$ cat src/rtl/key_debounce.sv
// key_debounce: per-key synchronizer plus counter debounce FSM with press/release/long-press pulses
module key_debounce #(
    parameter int   N_KEYS          = 2,
    parameter int   DEBOUNCE_CYCLES = 20000,
    parameter int   LONG_CYCLES     = 500000,
    parameter int   CNT_W           = 20,
    parameter logic KEY_ACTIVE      = 1'b1
) (
    input  logic              clk,
    input  logic              rst,
    input  logic [N_KEYS-1:0] key_raw,
    output logic [N_KEYS-1:0] key_level,
    output logic [N_KEYS-1:0] key_press,
    output logic [N_KEYS-1:0] key_release,
    output logic [N_KEYS-1:0] key_long
);
    typedef enum logic [1:0] {IDLE, PRESS_WAIT, PRESSED, RELEASE_WAIT} state_t;

    localparam logic [CNT_W-1:0] DC_LAST = CNT_W'(DEBOUNCE_CYCLES - 1);
    localparam logic [CNT_W-1:0] HC_MAX  = CNT_W'(LONG_CYCLES);
    localparam logic [CNT_W-1:0] HC_FIRE = CNT_W'(LONG_CYCLES - 1);

    logic [N_KEYS-1:0] r_sync1, r_sync2;
    logic [N_KEYS-1:0] w_pressed_raw;

    assign w_pressed_raw = key_raw ~^ {N_KEYS{KEY_ACTIVE}};

    // two-flop synchronizer, normalised so 1 always means pressed
    always_ff @(posedge clk) begin
        if (rst) begin
            r_sync1 <= '0;
            r_sync2 <= '0;
        end else begin
            r_sync1 <= w_pressed_raw;
            r_sync2 <= r_sync1;
        end
    end

    for (genvar k = 0; k < N_KEYS; k++) begin : g_key
        state_t           r_state, w_next;
        logic [CNT_W-1:0] r_dc, r_hc, w_dc, w_hc;
        logic             r_level, r_press, r_release, r_long;
        logic             w_level, w_press, w_release, w_long;
        logic             w_ks, w_dc_done, w_hold;

        assign w_ks      = r_sync2[k];
        assign w_dc_done = r_dc == DC_LAST;
        assign w_hold    = (r_state == PRESSED) || (r_state == RELEASE_WAIT);

        // state, counters and registered outputs
        always_ff @(posedge clk) begin
            if (rst) begin
                r_state   <= IDLE;
                r_dc      <= '0;
                r_hc      <= '0;
                r_level   <= 1'b0;
                r_press   <= 1'b0;
                r_release <= 1'b0;
                r_long    <= 1'b0;
            end else begin
                r_state   <= w_next;
                r_dc      <= w_dc;
                r_hc      <= w_hc;
                r_level   <= w_level;
                r_press   <= w_press;
                r_release <= w_release;
                r_long    <= w_long;
            end
        end

        // next-state: a change is accepted only after DEBOUNCE_CYCLES stable samples
        always_comb begin
            w_next = r_state;
            case (r_state)
                IDLE:         w_next = w_ks ? PRESS_WAIT : IDLE;
                PRESS_WAIT:   w_next = !w_ks ? IDLE : w_dc_done ? PRESSED : PRESS_WAIT;
                PRESSED:      w_next = !w_ks ? RELEASE_WAIT : PRESSED;
                RELEASE_WAIT: w_next = w_ks ? PRESSED : w_dc_done ? IDLE : RELEASE_WAIT;
                default:      w_next = IDLE;
            endcase
        end

        // outputs and counter updates; hold counter saturates so key_long fires once per press
        always_comb begin
            w_press   = (r_state == PRESS_WAIT) && w_ks && w_dc_done;
            w_release = (r_state == RELEASE_WAIT) && !w_ks && w_dc_done;
            w_long    = w_hold && (r_hc == HC_FIRE);
            w_level   = (w_next == PRESSED) || (w_next == RELEASE_WAIT);
            w_dc      = ((r_state == IDLE) && w_ks) || ((r_state == PRESSED) && !w_ks) ? CNT_W'(1) :
                        (((r_state == PRESS_WAIT) && w_ks) || ((r_state == RELEASE_WAIT) && !w_ks)) && !w_dc_done ?
                        r_dc + CNT_W'(1) : '0;
            w_hc      = w_press ? '0 : (w_hold && (r_hc != HC_MAX)) ? r_hc + CNT_W'(1) : r_hc;
        end

        assign key_level[k]   = r_level;
        assign key_press[k]   = r_press;
        assign key_release[k] = r_release;
        assign key_long[k]    = r_long;
    end
endmodule
$ cat config.mk
export PLATFORM = asap7
export DESIGN_NAME = key_debounce
export DESIGN_NICKNAME = d
export VERILOG_FILES = /design/src/rtl/key_debounce.sv
export SDC_FILE = /design/constraint.sdc
export NUM_CORES = 1
export LEC_CHECK = 0
export BUFFER_PORTS_ARGS = -buffer_cell BUFx4_ASAP7_75t_R
export CORE_MARGIN = 2
export CORE_UTILIZATION = 40
export CORNER = BC
export CTS_BUF_LIST = BUFx4_ASAP7_75t_R BUFx8_ASAP7_75t_R
export DETAILED_ROUTE_END_ITERATION = 7
export PLACE_DENSITY_LB_ADDON = 0.3
export SLEW_MARGIN = 20
export SYNTH_ARGS = -nofsm -noshare
export SYNTH_HDL_FRONTEND = slang
export SYNTH_SLANG_ARGS = --single-unit
$ cat constraint.sdc
# times in ps, capacitances in fF
create_clock -name clk -period 230 [get_ports clk]
set_input_delay 0 -clock clk [delete_from_list [all_inputs] [get_ports clk]]
set_output_delay 0 -clock clk [all_outputs]
set_load 5 [all_outputs]
==> run summary, run 1 <==
========================================================================================================
Tot GR Track Use                                                                                  4.189%
Post-detailed-route wirelength per cell                                                         1.521 um
Cell count after synthesis                                                                           437
Logic depth of the worst register-to-register path                                                     5
Hold Path Class                                                                                in -> reg
Wire length after detailed routing                                                                867 um
Net count, final                                                                                     481
Post-CTS clock slew at the launch and capture registers of the worst setup and hold paths          19 ps
Proportion of layout cells with a drive suffix above 1                                            29.88%
Leading cell types by total area after synthesis                                            DFFHQNx1 46%, AND3x1 8.8%, NAND2x1 7.4%
Wire length of the first global-routing pass                                                     1495 um
Launching point of the worst reg2reg path                                                   g_key[1].r_dc[3]$_SDFF_PP0_
Top post-synthesis cells by count                                                           94 x DFFHQNx1, 60 x AND3x1, 50 x NAND2x1
Pins Over Slew Limit                                                                                   0
Seq/Total Area, Yosys                                                                             46.11%
Number of standard-cell rows in the floorplan                                                         44
Worst hold endpoint                                                                         r_sync1[1]$_SDFF_PP0_
Core footprint                                                                                 143.7 um2
Post-CTS setup-driven buffer insertion count                                                           0
Total clock sinks                                                                                     94
Dominant register cell in the synthesized netlist                                               DFFHQNx1
Endpoint of the most critical register-to-register path                                     g_key[1].r_hc[4]$_SDFFE_PP0P_
Setup slack, reg-to-reg                                                                            19 ps
Vias                                                                                               3,671
Number of violations reported at the end of detailed-routing iteration 0                              52
Clk_skew                                                                                        3.378 ps
Worst-skew pair later-pin latency                                                                  48 ps
Core utilization of the finished layout                                                           46.37%
Antenna diode count                                                                                    0
Post-synthesis async set-or-reset flop share                                                          0%
Synth warn                                                                                             1
TritonCTS clock tree                                                                                done
Largest area contributor in the netlist                                                         DFFHQNx1
Post-DRT Antenna Nets                                                                                  0
Vias per Instance                                                                                  6.440
Fin. Hold Viols                                                                                        0
H-tree depth                                                                                           3
Setup crit end kind                                                                            flip-flop
Number of optimization iterations in the first detailed-route pass                                     3
Final worst-path cycle share                                                                      91.86%
Category of the most critical setup path                                                      reg -> reg
Number of distinct library cells after synthesis                                                      28
Starting Density                                                                                  41.37%
Total leakage power                                                                             43.12 nW
Arrival time at the worst endpoint                                                                258 ps
Outcome                                                                                     complete, no violations
Final HPWL from detailed placement                                                              635.6 um
Netlist area before placement                                                                  59.44 um2
Final-layout fill cell count                                                                         729
Critical Path Source Type                                                                      flip-flop
Post-Route Setup TNS                                                                                0 ps
Rel. slew slack                                                                                   69.45%
Startpoint of the most critical setup path                                                  g_key[1].r_dc[3]$_SDFF_PP0_
Maximum number of pins on one net before global-route repair                                          21
RSZ-0062 raised after global routing                                                               false
Post-layout min period                                                                          211.3 ps
Clock tree buffer depth                                                                                2
Required @ worst endpoint                                                                         277 ps
Vert. Die Dim                                                                                   16.19 um
Num CTS Buffers                                                                                        9
Total congestion overflow after global routing                                                         0
Max Fanout on Critical Path                                                                           20
Total of endpoints with negative setup slack in the final report                                       0
Clock Root Buffer                                                                                  BUFx4
Ratio of total power to cell area                                                           15,350 mW/mm2
Synthesis-stage register bit count                                                                    94
Mean instance size in the synthesized netlist                                                 0.1360 um2
Vias in the first global route                                                                     3,466
I/O pin count                                                                                         12
Net count after synthesis                                                                            441
DRC violation count after routing                                                                      0
Overall power of the completed layout                                                           1.023 mW
Die X                                                                                           16.19 um
Area growth, synth to finish                                                                      12.09%
Maximum vdd drop                                                                                 3216 uV
PortBufs                                                                                              11
Count of cells along the worst hold path                                                               5
Measured slew at the worst slew-check pin                                                       97.75 ps
Hold path start                                                                               key_raw[1]
Leading cell type by number of instances after synthesis                                        DFFHQNx1
Maxcap violations                                                                                      0
Die Footprint                                                                                  262.1 um2
Tightest hold margin                                                                            3.630 ps
Synth top area share                                                                              46.11%
Achievable clock frequency                                                                     4.733 GHz
Placer's final routability congestion estimate                                                    0.5087
========================================================================================================
cell type report:
cell class	instances	area, um2	share of cell area (%)
Tap cell	88	2.566	3.851
Timing Repair Buffer	56	4.913	7.374
Inverter	24	1.050	1.575
Sequential cell	94	27.41	41.14
Multi-Input combinational cell	292	28.84	43.28
Clock buffer	16	1.852	2.779
cell usage in the layout, fill, tap and decap left out, types with 3 or more instances in the layout:
cell type  synthesis  layout
AND2x2            19      19
AND3x1            60      60
AND4x1            10      10
AND5x1             3       3
AOI21x1            4       4
BUFx2             20      10
BUFx3              5      35
BUFx4              0      24
BUFx8              0       3
DFFHQNx1          94      94
INVx1             24      24
NAND2x1           50      50
NOR2x1            11      11
OA211x2           10      10
OA21x2             3       3
OAI21x1           20      20
OR2x2             17      17
OR3x1             30      30
OR4x1             20      19
OR5x1             10      10
XOR2x2            14      14
metrics by stage:
| step | instance area (um2) | instances | worst slack (ps) |
|---|---|---|---|
| 2_1_floorplan | 59.46 | 437 | -0.3626 |
| 3_3_place_gp | 64.05 | 544 | 16.95 |
| 3_5_place_dp | 64.05 | 544 | 15.41 |
| 4_1_cts | 66.63 | 570 | 18.50 |
| 5_1_grt | 66.63 | 570 | 12.11 |
| 6_report | 66.63 | 570 | 18.71 |
flip-flops by register name, indices dropped and copies added, names as in the netlist:
name             flops
g_key.r_dc          40
g_key.r_hc          40
g_key.r_long         2
g_key.r_press        2
g_key.r_release      2
g_key.r_state        4
r_sync1              2
r_sync2              2
kinds of logic after synthesis:
logic type	Yosys count	share of synthesized area (%)
buffers and inverters	51	5.396
AO/OA/AOI/OAI	38	7.334
XOR/XNOR	16	4.317
AND/OR/NAND/NOR	238	36.84
flip-flops	94	46.11
layer usage:
metal	GRT usage (%)	routed length [um]
M2	10.23	420
M3	7.492	396
M4	1.192	33
M5	1.569	16
M6	0	0
M7	0	0
repair_timing:
action / CTS / global route
endpoints found under the hold margin: 30 / 0
gates resized for setup: 0 / 0
hold buffers: 10 / 0
worst max-delay path by stage:
stage / slack, ps / to
2_1_floorplan: -0.4 / g_key[1].r_dc[17]$_SDFF_PP0_
4_1_cts: 19 / g_key[0].r_hc[14]$_SDFFE_PP0P_
5_1_grt: 12 / g_key[1].r_hc[4]$_SDFFE_PP0P_
6_report: 19 / g_key[1].r_hc[4]$_SDFFE_PP0P_
3_3_place_gp: 17 / g_key[1].r_dc[17]$_SDFF_PP0_
3_5_place_dp: 15 / g_key[0].r_hc[14]$_SDFFE_PP0P_
report_power, final:
group	leakage, nW	total [mW]	internal, mW	switching [mW]
registers	15.5	0.615	0.614	0.00162
logic	26.2	0.0193	0.00924	0.0101
clock network	1.45	0.388	0.193	0.196
total	43.1	1.02	0.816	0.207
worst max-delay path, cell delays in order, from the launching register on:
cell and delay [ps]:
DFFHQNx1 43, OR5x1 42, OR5x1 39, NOR3x1 15, AOI21x1 37, AND2x2 31
No activity file was read; power rests on OpenSTA's default activity.
==> run 2: changes to the inputs <==
--- a/config.mk
+++ b/config.mk
@@ -6,8 +6,10 @@
 export NUM_CORES = 1
 export LEC_CHECK = 0
 export BUFFER_PORTS_ARGS = -buffer_cell BUFx4_ASAP7_75t_R
+export CELL_PAD_IN_SITES_DETAIL_PLACEMENT = 1
+export CELL_PAD_IN_SITES_GLOBAL_PLACEMENT = 2
 export CORE_MARGIN = 2
-export CORE_UTILIZATION = 40
+export CORE_UTILIZATION = 39
 export CORNER = BC
 export CTS_BUF_LIST = BUFx4_ASAP7_75t_R BUFx8_ASAP7_75t_R
 export DETAILED_ROUTE_END_ITERATION = 7
==> run summary, run 2 (same netlist as run 1, synthesis figures left out) <==
========================================================================================================
Outcome                                                                                     complete, no violations
Maxcap violations                                                                                      0   unchanged
Wire length after detailed routing                                                                951 um   +9.7%
Switching Share                                                                                   23.34%   +3.1 points
Measured slew at the worst slew-check pin                                                       104.2 ps   +6.467 ps
TritonCTS clock tree                                                                                done
RSZ-0062 raised after global routing                                                               false
Tot GR Track Use                                                                                  4.569%   +0.38 points
Clk_skew                                                                                        3.627 ps   +0.2487 ps
Cell repeated most along the worst path                                                            OR5x1
Pre-CTS worst setup slack                                                                       5.385 ps   -10.02 ps
Vias in the first global route                                                                     3,633   +4.8%
I/O pin count                                                                                         12   unchanged
Total leakage power                                                                             42.11 nW   -2.3%
Fraction of power consumed by sequential logic                                                     62.1%   +2.0 points
Maximum vdd drop                                                                                 3205 uV   -0.32%
Placer's final routability congestion estimate                                                    0.5003   -1.7%
Setup slack, reg-to-reg                                                                             9 ps   -9 ps
Fraction of power consumed by the clock network                                                    35.9%   -2.1 points
Post-detailed-route wirelength per cell                                                         1.677 um   +10%
Delay of the slowest cell on the worst path                                                        49 ps   +6 ps
Total clock sinks                                                                                     94   unchanged
Most common cell after layout, fill and taps aside                                              DFFHQNx1
Sw power                                                                                        230.7 uW   +11%
Vert. Die Dim                                                                                   16.35 um   +0.96%
Worst-skew pair later-pin latency                                                                  50 ps   +2 ps
Clock tree buffer depth                                                                                2   unchanged
Post-layout min period                                                                          220.6 ps   +9.358 ps
Arrival time at the worst endpoint                                                                265 ps   +6 ps
Post-cts repair resize count                                                                           0   unchanged
Total congestion overflow after global routing                                                         0   unchanged
Leading cell types in the layout, fill and taps excluded                                    94 x DFFHQNx1, 60 x AND3x1, 50 x NAND2x1, 30 x OR3x1, 29 x BUFx3
Fin. Hold Viols                                                                                        0   unchanged
Hold Path Class                                                                                in -> reg
H-tree depth                                                                                           3   unchanged
Sum of M4 wire segment lengths after detailed routing                                              46 um   +39%
Net count, final                                                                                     476   -1.0%
PortBufs                                                                                              11   unchanged
Cells along the critical path                                                               OR5x1 -> OR5x1 -> OR5x1 -> XOR2x2 -> AND2x2
Maximum number of pins on one net before global-route repair                                          21   unchanged
Critical Path Source Type                                                                      flip-flop
Worst-path cell with the longest stage delay                                                    DFFHQNx1
Total of endpoints with negative setup slack in the final report                                       0   unchanged
Die Footprint                                                                                  267.2 um2   +1.9%
Antenna diode count                                                                                    0   unchanged
Post-DRT Antenna Nets                                                                                  0   unchanged
Vias per Instance                                                                                  6.506   +1.0%
M3 Wirelength                                                                                     438 um   +11%
Post-CTS clock slew at the launch and capture registers of the worst setup and hold paths          21 ps   +2 ps
Buffers & Inverters on Critical Path                                                                   0   unchanged
Vias                                                                                               3,689   +0.49%
Area growth, synth to finish                                                                      11.01%
Achievable clock frequency                                                                     4.532 GHz   -4.2%
DRC violation count after routing                                                                      0   unchanged
Rel. slew slack                                                                                   67.43%   -2.0 points
Number of optimization iterations in the first detailed-route pass                                     2   -1
Largest registers                                                                           g_key.r_dc: 40 flops, g_key.r_hc: 40 flops, g_key.r_state: 4 flops
Number of violations reported at the end of detailed-routing iteration 0                              87   +67%
Num CTS Buffers                                                                                        9   unchanged
Core footprint                                                                                 148.9 um2   +3.6%
Final worst-path cycle share                                                                      95.93%   +4.1 points
Combinational Power Share                                                                           1.9%   about the same
Wire length on M2                                                                                 451 um   +7.4%
Final HPWL from detailed placement                                                              681.3 um   +7.2%
Internal power summed over all cells                                                            757.9 uW   -7.1%
Slack of the critical path                                                                      9.356 ps   -9.358 ps
Number of standard-cell rows in the floorplan                                                         45   +2.3%
Pins Over Slew Limit                                                                                   0   unchanged
Setup crit end kind                                                                            flip-flop
Category of the most critical setup path                                                      reg -> reg
Die X                                                                                           16.35 um   +0.96%
Proportion of layout cells with a drive suffix above 1                                            29.14%   -0.74 points
Family of cells with the greatest summed delay on the critical path                         simple AND/OR/NAND/NOR gates
Wire length of the first global-routing pass                                                     1625 um   +8.7%
Ratio of total power to cell area                                                           14,980 mW/mm2   -2.4%
Starting Density                                                                                  39.91%   -1.5 points
Required @ worst endpoint                                                                         274 ps   -3 ps
Clock Root Buffer                                                                                  BUFx4
Max Fanout on Critical Path                                                                            5   -75%
Core utilization of the finished layout                                                           44.31%   -2.1 points
========================================================================================================
run 2: changes by cell type in the layout (fill, tap and decap cells not counted), sizes merged:
cell / change
BUF: -10
INV: +5
run 2: final cells by class:
type,instances,area (um2)
clock buffers,11,1.196
well taps,90,2.624
fillers,935,82.95
clock inverters,5,0.4082
repair buffers,51,4.461
multi-input cells,292,28.84
inverters,24,1.050
flip-flops and latches,94,27.41
run 2: tightest hold or removal path, delay by kind of cell:
family / cells / cell delay (ps)
buf+inv: 4 / 52
simple gates: 1 / 12
run 2: per-stage QoR:
stage	power [mW]	std cells	hold slack, ps	setup TNS [ps]	cell area (um2)
floorplan	0.6522	437	2.153	-0.3626	59.46
finish	0.9887	567	2.011	0	65.99
global placement	0.6548	540	19.41	0	63.58
global route	1.015	567	0.7717	0	65.99
CTS	0.9987	567	0.2255	0	65.99
detailed placement	0.6549	540	19.65	0	63.58
run 2: repair_timing:
action                                 4_1_cts  5_1_grt
setup buffers                                0        0
hold buffers                                11        0
endpoints found under the hold margin       15        0
setup endpoints to repair                    0        0
run 2: final timing paths:
kind                               endpoint                     startpoint  cells past startpoint
min                   r_sync1[0]$_SDFF_PP0_                     key_raw[0]                      5
min reg2reg           r_sync2[1]$_SDFF_PP0_          r_sync1[1]$_SDFF_PP0_                      1
max          g_key[0].r_hc[14]$_SDFFE_PP0P_  g_key[0].r_hc[2]$_SDFFE_PP0P_                      5
max reg2reg  g_key[0].r_hc[14]$_SDFFE_PP0P_  g_key[0].r_hc[2]$_SDFFE_PP0P_                      5
run 2: power groups by stage:
stage                     combinational [mW]  clock, mW  sequential (mW)
final                                 0.0190      0.355            0.614
after global routing                  0.0202      0.381            0.614
after CTS                             0.0192      0.365            0.614
after detailed placement              0.0151          0            0.640
after global placement                0.0151          0            0.640
after floorplan                       0.0122          0            0.640
run 2: metal layers:
metal,share of wire [%],GRT usage [%]
M3,46,8.223
M4,4.8,1.901
M6,0,0
M5,1.6,1.248
M2,47,10.98
M7,0,0
